`src/rtl/bin_to_bcd_seq_pkg.sv`:
```
// bin_to_bcd_seq_pkg: FSM encodings and helper functions shared by the converter
package bin_to_bcd_seq_pkg;
  typedef enum logic [1:0] {IDLE = 2'd0, SHIFT = 2'd1, DONE = 2'd2} state_t;
  function automatic logic [3:0] add3(input logic [3:0] d);
    return (d >= 4'd5) ? d + 4'd3 : d;
  endfunction
  function automatic int ceil_log2(input int n);
    int r = 0;
    for (int v = n - 1; v > 0; v >>= 1) r++;
    return r;
  endfunction
endpackage

```
`src/rtl/bin_to_bcd_seq_if.sv`:
```
// bin_to_bcd_seq_if: request/result handshake bundle for the sequential converter
interface bin_to_bcd_seq_if #(parameter int BIN_BITS = 32, parameter int DIGITS = 10);
  import bin_to_bcd_seq_pkg::*;
  localparam int CW = ceil_log2(DIGITS + 1);
  logic in_valid;
  logic in_ready;
  logic [BIN_BITS-1:0] bin;
  logic sign_mode;
  logic out_valid;
  logic out_ready;
  logic [4*DIGITS-1:0] bcd;
  logic neg;
  logic overflow;
  logic [CW-1:0] digit_count;
  modport master (output in_valid, bin, sign_mode, out_ready,
                  input in_ready, out_valid, bcd, neg, overflow, digit_count);
  modport slave (input in_valid, bin, sign_mode, out_ready,
                 output in_ready, out_valid, bcd, neg, overflow, digit_count);
endinterface

```
`src/rtl/bin_to_bcd_seq_add3.sv`:
```
// bcd_digit_add3: one BCD digit pre-shift correction cell
module bcd_digit_add3
  import bin_to_bcd_seq_pkg::*;
(
  input  logic [3:0] d,
  output logic [3:0] q
);
  assign q = add3(d);
endmodule

```
`src/rtl/bin_to_bcd_seq.sv`:
```
// bin_to_bcd_seq: one-bit-per-clock double-dabble converter with handshakes and overflow
module bin_to_bcd_seq
  import bin_to_bcd_seq_pkg::*;
#(
  parameter int BIN_BITS = 32,
  parameter int DIGITS = 10
) (
  input logic clk,
  input logic rst,
  bin_to_bcd_seq_if.slave io
);
  localparam int CW = ceil_log2(DIGITS + 1);
  localparam int KW = ceil_log2(BIN_BITS + 1);
  state_t state;
  logic [BIN_BITS-1:0] mag;
  logic [KW-1:0] cnt;
  logic [4*DIGITS-1:0] bcd_r;
  logic [4*DIGITS-1:0] adj;
  logic [4*DIGITS:0] sh;
  logic [CW-1:0] dc;
  genvar g;
  generate
    for (g = 0; g < DIGITS; g++) begin : g_dig
      bcd_digit_add3 u_add3 (.d(bcd_r[4*g +: 4]), .q(adj[4*g +: 4]));
    end
  endgenerate
  // top bit of sh is the carry leaving the highest digit, i.e. a wrap past 10^DIGITS
  assign sh = {adj, mag[BIN_BITS-1]};
  always_comb begin
    dc = CW'(1);
    for (int i = 0; i < DIGITS; i++) dc = (bcd_r[4*i +: 4] != 4'd0) ? CW'(i + 1) : dc;
  end
  assign io.bcd = bcd_r;
  assign io.digit_count = dc;
  always_ff @(posedge clk) begin
    if (rst) begin
      state <= IDLE;
      io.in_ready <= 1'b1;
      io.out_valid <= 1'b0;
      io.neg <= 1'b0;
      io.overflow <= 1'b0;
      bcd_r <= '0;
      mag <= '0;
      cnt <= '0;
    end else begin
      case (state)
        IDLE: if (io.in_valid) begin
          mag <= (io.sign_mode && io.bin[BIN_BITS-1]) ? -io.bin : io.bin;
          io.neg <= io.sign_mode && io.bin[BIN_BITS-1];
          io.overflow <= 1'b0;
          bcd_r <= '0;
          cnt <= KW'(BIN_BITS);
          io.in_ready <= 1'b0;
          state <= SHIFT;
        end
        SHIFT: begin
          bcd_r <= sh[4*DIGITS-1:0];
          io.overflow <= io.overflow | sh[4*DIGITS];
          mag <= mag << 1;
          cnt <= cnt - KW'(1);
          if (cnt == KW'(1)) begin
            io.out_valid <= 1'b1;
            state <= DONE;
          end
        end
        DONE: if (io.out_ready) begin
          io.out_valid <= 1'b0;
          io.in_ready <= 1'b1;
          state <= IDLE;
        end
        default: state <= IDLE;
      endcase
    end
  end
endmodule

```
`src/flat_wrapper.sv`:
```
// flat-port wrapper written by rule: the top's interface ports become plain ports
module bin_to_bcd_seq_flat import bin_to_bcd_seq_pkg::*;
#(
  parameter int BIN_BITS = 32,
  parameter int DIGITS = 10
)
  (clk, rst, io_in_valid, io_bin, io_sign_mode, io_out_ready, io_in_ready, io_out_valid, io_bcd, io_neg, io_overflow, io_digit_count);
  bin_to_bcd_seq_if #(.BIN_BITS(BIN_BITS), .DIGITS(DIGITS)) io_i ();
  input logic clk;
  input logic rst;
  input wire logic [$bits(io_i.in_valid)-1:0] io_in_valid;
  input wire logic [$bits(io_i.bin)-1:0] io_bin;
  input wire logic [$bits(io_i.sign_mode)-1:0] io_sign_mode;
  input wire logic [$bits(io_i.out_ready)-1:0] io_out_ready;
  output wire logic [$bits(io_i.in_ready)-1:0] io_in_ready;
  output wire logic [$bits(io_i.out_valid)-1:0] io_out_valid;
  output wire logic [$bits(io_i.bcd)-1:0] io_bcd;
  output wire logic [$bits(io_i.neg)-1:0] io_neg;
  output wire logic [$bits(io_i.overflow)-1:0] io_overflow;
  output wire logic [$bits(io_i.digit_count)-1:0] io_digit_count;
  assign io_i.in_valid = io_in_valid;
  assign io_i.bin = io_bin;
  assign io_i.sign_mode = io_sign_mode;
  assign io_i.out_ready = io_out_ready;
  assign io_in_ready = io_i.in_ready;
  assign io_out_valid = io_i.out_valid;
  assign io_bcd = io_i.bcd;
  assign io_neg = io_i.neg;
  assign io_overflow = io_i.overflow;
  assign io_digit_count = io_i.digit_count;
  bin_to_bcd_seq #(.BIN_BITS(BIN_BITS), .DIGITS(DIGITS)) u_core (.clk(clk), .rst(rst), .io(io_i));
endmodule
```
`config.mk`:
```
export PLATFORM = asap7
export DESIGN_NAME = bin_to_bcd_seq_flat
export DESIGN_NICKNAME = d
export VERILOG_FILES = /design/src/rtl/bin_to_bcd_seq_pkg.sv /design/src/rtl/bin_to_bcd_seq_if.sv /design/src/rtl/bin_to_bcd_seq_add3.sv /design/src/rtl/bin_to_bcd_seq.sv /design/src/flat_wrapper.sv
export SDC_FILE = /design/constraint.sdc
export NUM_CORES = 1
export LEC_CHECK = 0
export ABC_AREA = 0
export BUFFER_PORTS_ARGS = -buffer_cell BUFx3_ASAP7_75t_R
export CAP_MARGIN = 15
export CORE_MARGIN = 2.5
export CORE_UTILIZATION = 45
export CORNER = BC
export CTS_CLUSTER_DIAMETER = 25
export DETAILED_ROUTE_END_ITERATION = 8
export MAX_ROUTING_LAYER = M5
export PLACE_DENSITY_LB_ADDON = 0.15
export SETUP_SLACK_MARGIN = 20.0
export SLEW_MARGIN = 40
export SYNTH_ARGS = -nofsm -noshare
export SYNTH_HDL_FRONTEND = slang
export SYNTH_HIERARCHICAL = 1
export SYNTH_MINIMUM_KEEP_SIZE = 0
export SYNTH_SLANG_ARGS = --single-unit
```
`constraint.sdc`:
```
# times in ps, capacitances in fF
create_clock -name clk -period 450 [get_ports clk]
set_clock_uncertainty 15 [all_clocks]
set_input_delay 45 -clock clk [delete_from_list [all_inputs] [get_ports clk]]
set_output_delay 45 -clock clk [all_outputs]
set_load 2 [all_outputs]
```
## Yosys cells after proc, flatten, opt, wreduce, memory -nomap -nowiden

Cells that the tools add are included.

- Output and inout port bits: 48
- Word-level logic and storage cells: 93
- Bits in registers: 84
- Input bits: 37

- Reductions and logical operators: 19
- Order comparisons: 10
- $add $sub $neg: 12
- Bitwise logic cells: 1
- Equal/unequal tests: 6
- Muxes and demuxes: 37

Operators by type and width:

| kind | count |
|---|---|
| $pmux W40 S2 | 1 |
| $mux W4 | 18 |
| $mux W32 | 2 |
| $pmux W32 S2 | 1 |
| $add A4 B2 Y4 const B | 10 |
| $ge A4 B3 Y1 const B | 10 |
| $mux W40 | 1 |
| $reduce_bool A4 Y1 | 9 |
| $neg A32 Y32 | 1 |
| $pmux W6 S2 | 1 |
| $reduce_and A3 Y1 | 3 |
| $mux W2 | 4 |
| $eq A6 B1 Y1 const B | 1 |
| $mux W6 | 1 |
| $pmux W1 S2 | 3 |
| $pmux W2 S3 | 1 |
| $reduce_bool A2 Y1 | 3 |
| $sub A6 B1 Y6 const B | 1 |
| $mux W1 | 4 |
| $ne A2 B2 Y1 const B | 2 |
| $reduce_and A2 Y1 | 2 |
| $eq A2 B1 Y1 const B | 1 |
| $eq A2 B2 Y1 const B | 1 |
| $logic_not A2 Y1 | 1 |
| 3 further kinds | 3 |

## Depth between registers and ports, before layout

Gate-level depths: netlist of run 1.

- Depth after elaboration: 10
- Mapped depth: 6
- Mapped depth without buffers: 6

## By module

Netlist of run 1, hierarchy kept.

Modules (own cells, without submodules):

| module | seq. area each (um^2) | area an instance (um^2) | times used | cells each |
|---|---|---|---|---|
| bin_to_bcd_seq | 24.494 | 69.969 | 1 | 554 |
| bcd_digit_add3 | 0.000 | 1.283 | 10 | 13 |

## Worst setup path before layout of run 1

OpenSTA, ideal clock, no wires.

- Kind: input -> register
- Start: input io_bin[6]
- End: register u_core.mag[25]
- Stages on the path: 6
- Setup slack: 229.9 ps
- Required time: 419.8 ps
- Path buffers: 1
- Arrival: 189.9 ps
- Setup time: 15.2 ps
- Cells stage by stage: OR4x2 OR3x2 BUFx6f OA21x2 XOR2x2 OA211x2

- Longest elaborated chain between the ends: 4

RTL lines:

| what | RTL line | text |
|---|---|---|
| start, declared | flat_wrapper.sv:12 | `input wire logic [$bits(io_i.bin)-1:0] io_bin;` |
| $neg A32 Y32 | bin_to_bcd_seq.sv:48 | `mag <= (io.sign_mode && io.bin[BIN_BITS-1]) ? -io.bin : io.bin;` |
| $mux W32 | bin_to_bcd_seq.sv:48 |  |
| $mux W32 | bin_to_bcd_seq.sv:47 | `IDLE: if (io.in_valid) begin` |
| $pmux W32 S2 | bin_to_bcd_seq.sv:46 | `case (state)` |
| end signal, assigned | bin_to_bcd_seq.sv:48 |  |
| end signal, assigned | bin_to_bcd_seq.sv:59 | `mag <= mag << 1;` |
| end, declared | bin_to_bcd_seq.sv:15 | `logic [BIN_BITS-1:0] mag;` |

No other way between the ends. The select of a mux whose other input is x is not followed.
A chain may end at the register's enable or synchronous reset.

## Final worst setup path of run 1

- Start: register u_core.state[0]
- End: register u_core.mag[23]

- Longest elaborated chain between the ends: 3
- Elaborated cells on any way between the ends: 6
- Classes of those cells: 2 x eq/ne; 1 x mux; 3 x reduce/logical

RTL lines:

| what | RTL line | text |
|---|---|---|
| start, declared | bin_to_bcd_seq.sv:14 | `state_t state;` |
| start signal, assigned | bin_to_bcd_seq.sv:37 | `state <= IDLE;` |
| start signal, assigned | bin_to_bcd_seq.sv:54 | `state <= SHIFT;` |
| start signal, assigned | bin_to_bcd_seq.sv:63 | `state <= DONE;` |
| $eq A2 B1 Y1 / $logic_not A2 Y1 (equally long branches) | bin_to_bcd_seq.sv:46 |  |
| $reduce_bool A2 Y1 (no source line) / $ne A2 B2 Y1 (equally long branches) | - |  |
| $reduce_and A2 Y1 (no source line) | - |  |

Parallel ways exist; a longest one is shown, timed or not.

==> flow_metrics.py, run 1 <==
metrics = {
    "run_status": {
        "status": "complete, no violations",
    },
    "yosys": {
        "ys_ff_latch": 84,
        "synth_fp_nets": 721,
        "ys_warn_count": 43,
        "avgSynthCellArea_um2": 0.121,
        "synth_cells": 684,
        "synth_flop_cell": "DFFHQNx1",
        "netlist.area_leader.share_pct": 29.6,
        "synth_area_leader_cell": "DFFHQNx1",
        "yosysMostFrequentCell": "INVx1",
        "ys_seq_area_share_pct": 29.6,
        "ys_top_cells_by_area": "DFFHQNx1 (30%), AO32x1 (6.5%), AND2x2 (5.5%)",
        "yosys-top-cells-count": "INVx1 (87), DFFHQNx1 (84), AND2x2 (52)",
        "synth_area_um2": 82.8,
        "async_flop_share_pct": 0,
        "synth_cell_types": 39,
    },
    "route": {
        "first_pass_iters": 4,
        "wl_m3_um": 865,
        "drtIter0Drc": 276,
        "vias": 6506,
        "drt_wl_total_um": 1840,
        "vias_per_cell": 7.64,
        "wl_m4_um": 192,
        "wire_per_inst_um": 2.16,
        "route.detailed.drc": 0,
        "wl_m2_um": 730,
        "antenna_left": 0,
    },
    "die": {
        "ioPinCount": 85,
        "placementRows": 49,
        "start_util_pct": 46.4,
        "die_height_um": 18.6,
        "dieArea_um2": 345,
        "die_w_um": 18.6,
        "core_um2": 179,
    },
    "flow_run": {
        "maxCapViolCount": 0,
    },
    "worst_hold_path": {
        "min_path_type": "input pin to register",
    },
    "power": {
        "power_density_mw_per_mm2": 7810,
        "peakVddDrop_mv": 1.99,
        "leakagePower_uw": 0.0658,
    },
    "sta": {
        "setup_violations": 0,
        "rsz0062_at_grt": "no",
        "slew_headroom_pct": 60.0,
        "fmax_ghz": 3.54,
        "worst_pin_slew_ps": 128,
        "hold_viol": 0,
        "holdWs_ps": 2.79,
        "maxSlewViolCount": 0,
        "fin_crit_sh_pct": 62.7,
        "tns_ps": 0,
        "finalCriticalPeriod_ps": 282,
    },
    "cts": {
        "cts.sinks": 84,
        "cts-htree-levels": 3,
        "cts_setup_buffers": 0,
        "root_buffer": "BUFx4",
        "cts_buffer_depth": 2,
        "cts_buffers": 9,
        "cts.clk_slew.worst_paths_ps": 21,
        "clock_latency_ps": 49,
        "cts_tree": "built",
    },
    "grt": {
        "grt_pass1_wl_um": 2890,
        "grt_max_degree": 49,
        "grt_util_all_layers_pct": 8.19,
        "overflow": 0,
        "grt_pass1_vias": 5833,
    },
    "worst_setup_path": {
        "cp_cell_sequence": "BUFx3 -> INVx1 -> OA21x2 -> OA21x2 -> AND4x2 -> OA31x2",
        "arrival_ps": 309,
        "path_max_fanout": 31,
        "critPathRequiredTime_ps": 477,
        "slowest_stage": "OA21x2",
        "crit_path_frequent_cell": "OA21x2",
        "worst-setup-path-type": "register to register",
        "cp_top_family": "compound AO/OA/AOI/OAI gates",
        "path_buf_inv": 2,
        "worstSetupStartpointType": "register",
        "slowest_delay_ps": 62,
        "end_kind": "register",
    },
    "layout": {
        "antennaDiodeCount": 0,
        "drive_gt1_share_pct": 44.0,
        "area_growth_pct": 12.9,
        "fin_util_pct": 52.4,
        "nNetsFinal": 786,
        "nFillCells": 944,
    },
    "placement": {
        "routabilityCongestion": 0.583,
        "dp_hpwl_um": 1370,
        "port-buffer-count": 84,
    },
}
registers in the layout, summed over array words and instances, names as in the netlist:
signal,cells
u_core/cnt,6
u_core/io.bcd,40
u_core/io.in_ready,1
u_core/io.neg,1
u_core/io.out_valid,1
u_core/io.overflow,1
u_core/mag,32
u_core/state,2
worst min-delay path: cells and delay by family:
kind | cells | cell delay, ps
buffers and inverters | 1 | 11
AOI/OAI and AO/OA | 1 | 18
and+or+nand+nor | 1 | 6
placed cells by master, fill, tap and decap left out, drive strengths merged, types with 3 or more instances in the layout:
cell,n
OA31,8
AO221,9
XOR2,15
NOR2,36
DFFHQN,84
AO33,5
OA21,44
OR5,3
AOI211,3
AO21,34
AOI21,27
OR2,13
OR4,14
AO32,46
NAND3,6
AO22,3
OAI21,17
OA211,39
AND4,13
INV,100
AND3,12
OR3,33
XNOR2,13
AND2,52
NAND2,11
BUF,109
through the flow:
step | power (uW) | std cells | setup WS, ps | area, um^2
CTS | 732 | 851 | 175 | 93.4
floorplan | 447 | 684 | 230 | 82.8
detailed placement | 474 | 832 | 172 | 90.5
global route | 748 | 852 | 164 | 93.5
global placement | 472 | 832 | 175 | 90.5
finish | 730 | 852 | 168 | 93.5
area by class of cell:
cell class	instances	area [um^2]	share of cell area [%]
multi-input combinational	461	50.7	54.2
sequential	84	24.5	26.2
timing repair buffer	96	8.34	8.92
inverter	97	4.39	4.69
tap	98	2.86	3.06
clock buffer	13	2.46	2.63
clock inverter	3	0.306	0.327
path summary, 6_finish.rpt:
check | from | endpoint | slack (ps) | cells past startpoint
max | u_core/state[0] | u_core/mag[23] | 168 | 6
min reg2reg | u_core/mag[26] | u_core/mag[26] | 30 | 2
max reg2reg | u_core/state[0] | u_core/mag[23] | 168 | 6
min | io_bin[27] | u_core/mag[27] | 3 | 3
report_power, final:
group	total (uW)	switching, uW	internal, uW
combinational	150	76.0	74.3
sequential	313	9.51	304
clock	266	110	156
kinds of logic after synthesis:
group	after synthesis	synth area share [%]
AND/OR/NAND/NOR	195	22.1
AO/OA/AOI/OAI	238	33.7
flip-flops	84	29.6
buffers and inverters	139	9.23
XOR/XNOR	28	5.42
per-layer routing:
layer | part of all wire (%) | track usage, % | vias up
M7 | 0 | - | -
M3 | 47 | 12.0 | 320
M4 | 10 | 2.67 | 45
M6 | 0 | - | 0
M2 | 40 | 14.2 | 3555
M5 | 2.7 | 1.74 | 0
M1 | - | - | 2586
timing repair:
| item | 4_1_cts | 5_1_grt |
|---|---|---|
| hold buffers | 3 | 1 |
| hold endpoints to repair | 3 | 2 |
| gates resized for setup | 0 | 0 |
Power figures use the tool's default switching activity.
==> inputs of run 2 (changes only) <==
==> constraint.sdc (replaced) <==
# times in ps, capacitances in fF
create_clock -name clk -period 267 [get_ports clk]
set_clock_uncertainty 15 [all_clocks]
set_input_delay 26.7 -clock clk [delete_from_list [all_inputs] [get_ports clk]]
set_output_delay 26.7 -clock clk [all_outputs]
set_load 2 [all_outputs]
==> run 2 against run 1 <==
First-iteration DRC count shrank 24%. Sequential power grew 69%. Worst setup slack lost 140 ps. Sequential cell count is the same. Wire length grew 0.27%. Highest routed layer unchanged. Hold slack lost 0.28 ps. Global-route usage grew 0.18 points. Count of clock-buffer cells in the layout grew 2. Combinational power grew 77%. Non-clock buffer count grew 38.
==> flow_metrics.py, run 2 (synthesized netlist as in run 1, its figures left out) <==
metrics = {
    "placement": {
        "dp_hpwl_um": 1370,
        "post-place-ws_ps": 42.4,
        "placed_cells": 839,
        "port-buffer-count": 84,
        "routabilityCongestion": 0.552,
    },
    "cts": {
        "cts.sinks": 84,
        "root_buffer": "BUFx4",
        "clock_latency_ps": 49,
        "cts_buffers": 9,
        "cts_tree": "built",
        "cts_buffer_depth": 2,
        "cts-htree-levels": 3,
        "cts.clk_slew.worst_paths_ps": 18,
    },
    "grt": {
        "grt_pass1_wl_um": 2980,
        "grt_max_degree": 52,
        "grt_pass1_vias": 6223,
        "grt_util_all_layers_pct": 8.37,
        "overflow": 0,
    },
    "worst_setup_path": {
        "r2r_end": "u_core/mag[31]",
        "end_kind": "output pin",
        "r2r_cells": 6,
        "crit_path_frequent_cell": "OA21x2",
        "worst-setup-path-type": "register to output pin",
        "endpoint": "io_digit_count[0]",
        "arrival_ps": 198,
        "rrSetupSlack_ps": 32,
        "rr_startpoint": "u_core/state[1]",
        "worstSetupStartpointType": "register",
        "cp_cell_sequence": "AND4x1 -> OA31x2 -> OA21x2 -> OA21x2 -> OA21x2 -> BUFx3",
        "cp-startpoint": "u_core/io.bcd[14]",
        "path_max_fanout": 3,
        "slowest_delay_ps": 41,
        "critPathRequiredTime_ps": 225,
        "slowest_stage": "DFFHQNx1",
    },
    "sta": {
        "fin_crit_sh_pct": 89.9,
        "rsz0062_at_grt": "yes",
        "slew_headroom_pct": 58.4,
        "worst_pin_slew_ps": 133,
        "hold_viol": 0,
        "fmax_ghz": 4.17,
        "tns_ps": 0,
        "setup_ws_ps": 26.9,
        "maxSlewViolCount": 0,
        "finalCriticalPeriod_ps": 240,
        "setup_violations": 0,
    },
    "layout": {
        "multiInputGateArea_um2": 50.7,
        "drive_gt1_share_pct": 46.6,
        "largest_reg_flops": 40,
        "instances_no_fill": 889,
        "fin_util_pct": 53.4,
        "regArea_um2": 24.5,
        "nNetsFinal": 824,
        "antennaDiodeCount": 0,
        "most-common-layout-cells": "BUFx3 (100), INVx1 (87), DFFHQNx1 (84)",
        "nFillCells": 963,
        "area_growth_pct": 15.2,
        "final_common_cell": "BUFx3",
    },
    "power": {
        "clkPwrFrac_pct": 28.5,
        "power_density_mw_per_mm2": 11700,
        "p_sw_uw": 306,
        "p_seq_share_pct": 47.6,
        "power_frac_comb_pct": 23.8,
        "leakagePower_uw": 0.0668,
        "peakVddDrop_mv": 3.28,
        "p_sw_share_pct": 27.5,
        "internal-power_uw": 807,
    },
    "flow_run": {
        "maxCapViolCount": 0,
    },
    "die": {
        "ioPinCount": 85,
        "start_util_pct": 46.4,
        "placementRows": 49,
        "dieArea_um2": 345,
        "die_height_um": 18.6,
        "die_w_um": 18.6,
        "core_um2": 179,
    },
    "route": {
        "drtIter0Drc": 211,
        "drt_wl_total_um": 1840,
        "route.detailed.drc": 0,
        "wl_m3_um": 885,
        "wire_per_inst_um": 2.07,
        "antenna_left": 0,
        "wl_m4_um": 171,
        "wl_m2_um": 737,
        "first_pass_iters": 3,
        "vias": 6551,
        "vias_per_cell": 7.37,
    },
    "run_status": {
        "status": "complete, no violations",
    },
    "worst_hold_path": {
        "min_path_type": "input pin to register",
    },
}
==> run 2: how the worst min path moves through the flow <==
stage / slack [ps] / endpoint / startpoint / depth (start not counted)
2_1_floorplan: 21 / u_core/io.out_valid / io_out_ready / 2
4_1_cts: 0.1 / u_core/mag[18] / io_bin[18] / 3
6_report: 3 / u_core/io.in_ready / io_out_ready / 4
3_3_place_gp: 29 / u_core/mag[26] / u_core/mag[26] / 2
5_1_grt: 0.02 / u_core/mag[5] / io_bin[5] / 4
3_5_place_dp: 29 / u_core/mag[26] / u_core/mag[26] / 2
==> run 2: routing by layer <==
layer | GRT usage [%] | up-vias | part of all wire, %
M7 | - | - | 0
M6 | - | 0 | 0
M5 | 1.81 | 0 | 2.6
M4 | 2.76 | 42 | 9.3
M3 | 12.8 | 301 | 48
M2 | 13.9 | 3547 | 40
M1 | - | 2661 | -
==> run 2: power by group through the flow <==
stage	clock (uW)	combinational, uW	sequential (uW)
after global placement	0	251	547
final	318	265	530
after detailed placement	0	253	547
after global routing	336	277	531
after CTS	321	264	530
after floorplan	0	209	545
==> run 2: final cells by class <==
class / count / share of cell area, %
repair buffers: 134 / 11.8
multi-input cells: 461 / 53.1
clock buffers: 15 / 1.85
flip-flops and latches: 84 / 25.7
well taps: 98 / 3.00
inverters: 97 / 4.60
==> run 2: worst max-delay path: cells and delay by family (launching register included) <==
kind | cells | cell delay, ps
compound gates | 4 | 67
buf+inv | 1 | 13
flops | 1 | 41
simple gates | 1 | 29
==> run 2: what timing repair did <==
item	CTS	global route
hold endpoints to repair	31	2
hold buffers	32	2
gates resized for setup	0	0
endpoints found under the setup margin	0	1
setup buffers	0	1
==> run 2: per-stage QoR <==
stage          area, um^2  total power [uW]  hold slack, ps
6_report             95.4              1110            2.51
5_1_grt              95.4              1140          0.0205
4_1_cts              95.2              1120           0.150
3_5_place_dp         91.1               801            29.0
3_3_place_gp         91.1               799            28.8
2_1_floorplan        82.8               754            21.2
==> inputs of run 3 (changes only) <==
--- a/config.mk
+++ b/config.mk
@@ -15,6 +15,7 @@
 export DETAILED_ROUTE_END_ITERATION = 8
 export MAX_ROUTING_LAYER = M5
 export PLACE_DENSITY_LB_ADDON = 0.15
+export REMOVE_ABC_BUFFERS = 1
 export SETUP_SLACK_MARGIN = 20.0
 export SLEW_MARGIN = 40
 export SYNTH_ARGS = -nofsm -noshare
==> run 3 against run 2 <==
Final area rose by 1.5%. Non-clock buffer count rose by 7. Largest power group unchanged. Highest routed layer unchanged. Power rose by 9.5%. Core utilization rose by 0.81 points. Global-route usage rose by 0.26 points. Largest cell class unchanged. Critical path depth did not move. Register-to-register slack got worse by 3 ps. Hold slack got worse by 0.27 ps. Clock power rose by 31%. Fmax barely moved. Sequential share of layout area fell by 0.38 points. Critical endpoint unchanged.
==> flow_metrics.py, run 3 (synthesized netlist as in run 1, its figures left out) <==
metrics = {
    "cts": {
        "cts-htree-levels": 3,
        "cts_buffer_depth": 2,
        "cts_buffers": 9,
        "cts.clk_slew.worst_paths_ps": 21,
        "root_buffer": "BUFx4",
        "cts.sinks": 84,
        "cts_tree": "built",
        "clock_latency_ps": 50,
    },
    "sta": {
        "slew_headroom_pct": 59.1,
        "worst_pin_slew_ps": 131,
        "rsz0062_at_grt": "no",
        "setup_violations": 0,
        "maxSlewViolCount": 0,
        "hold_viol": 0,
        "finalCriticalPeriod_ps": 240,
        "setup_ws_ps": 26.8,
        "fmax_ghz": 4.16,
        "fin_crit_sh_pct": 90.0,
    },
    "grt": {
        "top_usage_layer": "M2",
        "overflow": 0,
        "grt_max_degree": 50,
        "use_m3_pct": 13.3,
        "grt_pass1_wl_um": 3050,
        "grt_pass1_vias": 6203,
        "grt_util_m4_pct": 2.39,
        "m2_usage_pct": 14.7,
        "grt_util_all_layers_pct": 8.62,
    },
    "worst_setup_path": {
        "end_kind": "output pin",
        "critPathRequiredTime_ps": 225,
        "path_max_fanout": 2,
        "r2r_end": "u_core/mag[10]",
        "arrival_ps": 199,
        "worstSetupStartpointType": "register",
        "rr_startpoint": "u_core/state[0]",
        "worst-setup-path-type": "register to output pin",
        "rrSetupSlack_ps": 29,
        "r2r_cells": 6,
    },
    "layout": {
        "final_common_cell": "BUFx3",
        "largest_reg_flops": 40,
        "area_growth_pct": 17.0,
        "nFillCells": 942,
        "nNetsFinal": 831,
        "fin_util_pct": 54.2,
        "final_area_um2": 96.8,
        "drive_gt1_share_pct": 47.3,
        "most-common-layout-cells": "BUFx3 (101), INVx1 (87), DFFHQNx1 (84)",
        "antennaDiodeCount": 0,
    },
    "power": {
        "leakagePower_uw": 0.0683,
        "p_sw_share_pct": 26.8,
        "power_uw": 1220,
        "power_density_mw_per_mm2": 12600,
        "internal-power_uw": 891,
        "p_seq_share_pct": 43.4,
        "peakVddDrop_mv": 4.09,
        "power_frac_comb_pct": 22.3,
        "p_sw_uw": 327,
        "clkPwrFrac_pct": 34.3,
    },
    "placement": {
        "dp_hpwl_um": 1410,
        "port-buffer-count": 84,
        "routabilityCongestion": 0.579,
        "placed_area_um2": 91.4,
        "post-place-ws_ps": 35.9,
    },
    "die": {
        "core_um2": 179,
        "ioPinCount": 85,
        "die_w_um": 18.6,
        "die_height_um": 18.6,
        "start_util_pct": 46.4,
        "dieArea_um2": 345,
        "placementRows": 49,
    },
    "route": {
        "drtIter0Drc": 202,
        "drt_wl_total_um": 1930,
        "antenna_left": 0,
        "route.detailed.drc": 0,
        "vias": 6716,
        "wire_per_inst_um": 2.15,
        "vias_per_cell": 7.49,
        "first_pass_iters": 4,
    },
    "worst_hold_path": {
        "min_path_type": "input pin to register",
        "min_delay_path_depth": 4,
        "worstHoldEndpoint": "u_core/mag[9]",
        "hold_start": "io_bin[9]",
    },
    "flow_run": {
        "maxCapViolCount": 0,
    },
    "run_status": {
        "status": "complete, no violations",
    },
}
==> run 3: per-layer routing <==
metal / part of all wire (%) / routed length, um / vias to the layer above
M1: - / - / 2676
M3: 48 / 932 / 331
M6: 0 / 0 / 0
M4: 9.1 / 175 / 57
M5: 2.9 / 55 / 0
M2: 40 / 764 / 3652
M7: 0 / 0 / -
==> run 3: worst max-delay path by stage <==
stage / start / to / slack [ps] / cells past startpoint
5_1_grt: u_core/io.bcd[14] / io_digit_count[0] / 20 / 6
3_5_place_dp: io_bin[2] / u_core/mag[17] / 36 / 6
4_1_cts: u_core/io.bcd[14] / io_digit_count[0] / 21 / 6
3_3_place_gp: io_bin[2] / u_core/mag[17] / 37 / 6
6_report: u_core/io.bcd[14] / io_digit_count[0] / 27 / 6
2_1_floorplan: u_core/state[0] / u_core/mag[21] / -146 / 4
==> run 3: layout make-up <==
| class | instances | area, um^2 | share of cell area, % |
|---|---|---|---|
| Sequential cell | 84 | 24.5 | 25.3 |
| Clock buffer | 14 | 2.33 | 2.41 |
| Timing Repair Buffer | 141 | 11.9 | 12.3 |
| Inverter | 97 | 4.39 | 4.53 |
| Clock inverter | 2 | 0.190 | 0.196 |
| Multi-Input combinational cell | 461 | 50.7 | 52.3 |
| Tap cell | 98 | 2.86 | 2.95 |
==> run 3: critical path: stages, from the launching register on <==
cell	delay, ps
DFFHQNx1	42
AND4x2	29
OA31x2	22
OA21x2	15
OA21x2	14
OA21x2	14
BUFx3	13
==> run 3: through the flow <==
step           cells  TNS [ps]  hold WS [ps]
4_1_cts          894         0        0.0172
6_report         897         0          2.24
5_1_grt          897         0         0.286
2_1_floorplan    642     -9866          6.43
3_5_place_dp     841         0          28.7
3_3_place_gp     841         0          28.7
==> run 3: what timing repair did <==
item,CTS,global route
resized for setup,1,0
setup buffers,0,2
pin swaps,0,1
endpoints found under the hold margin,33,1
endpoints found under the setup margin,1,1
cloned,0,0
hold buffers,37,1
==> run 3: power groups by stage <==
| stage | clock network [uW] | logic (uW) | registers (uW) |
|---|---|---|---|
| floorplan | 0 | 188 | 549 |
| global placement | 0 | 254 | 547 |
| detailed placement | 0 | 257 | 547 |
| CTS | 423 | 270 | 529 |
| global route | 435 | 283 | 530 |
| finish | 418 | 272 | 529 |
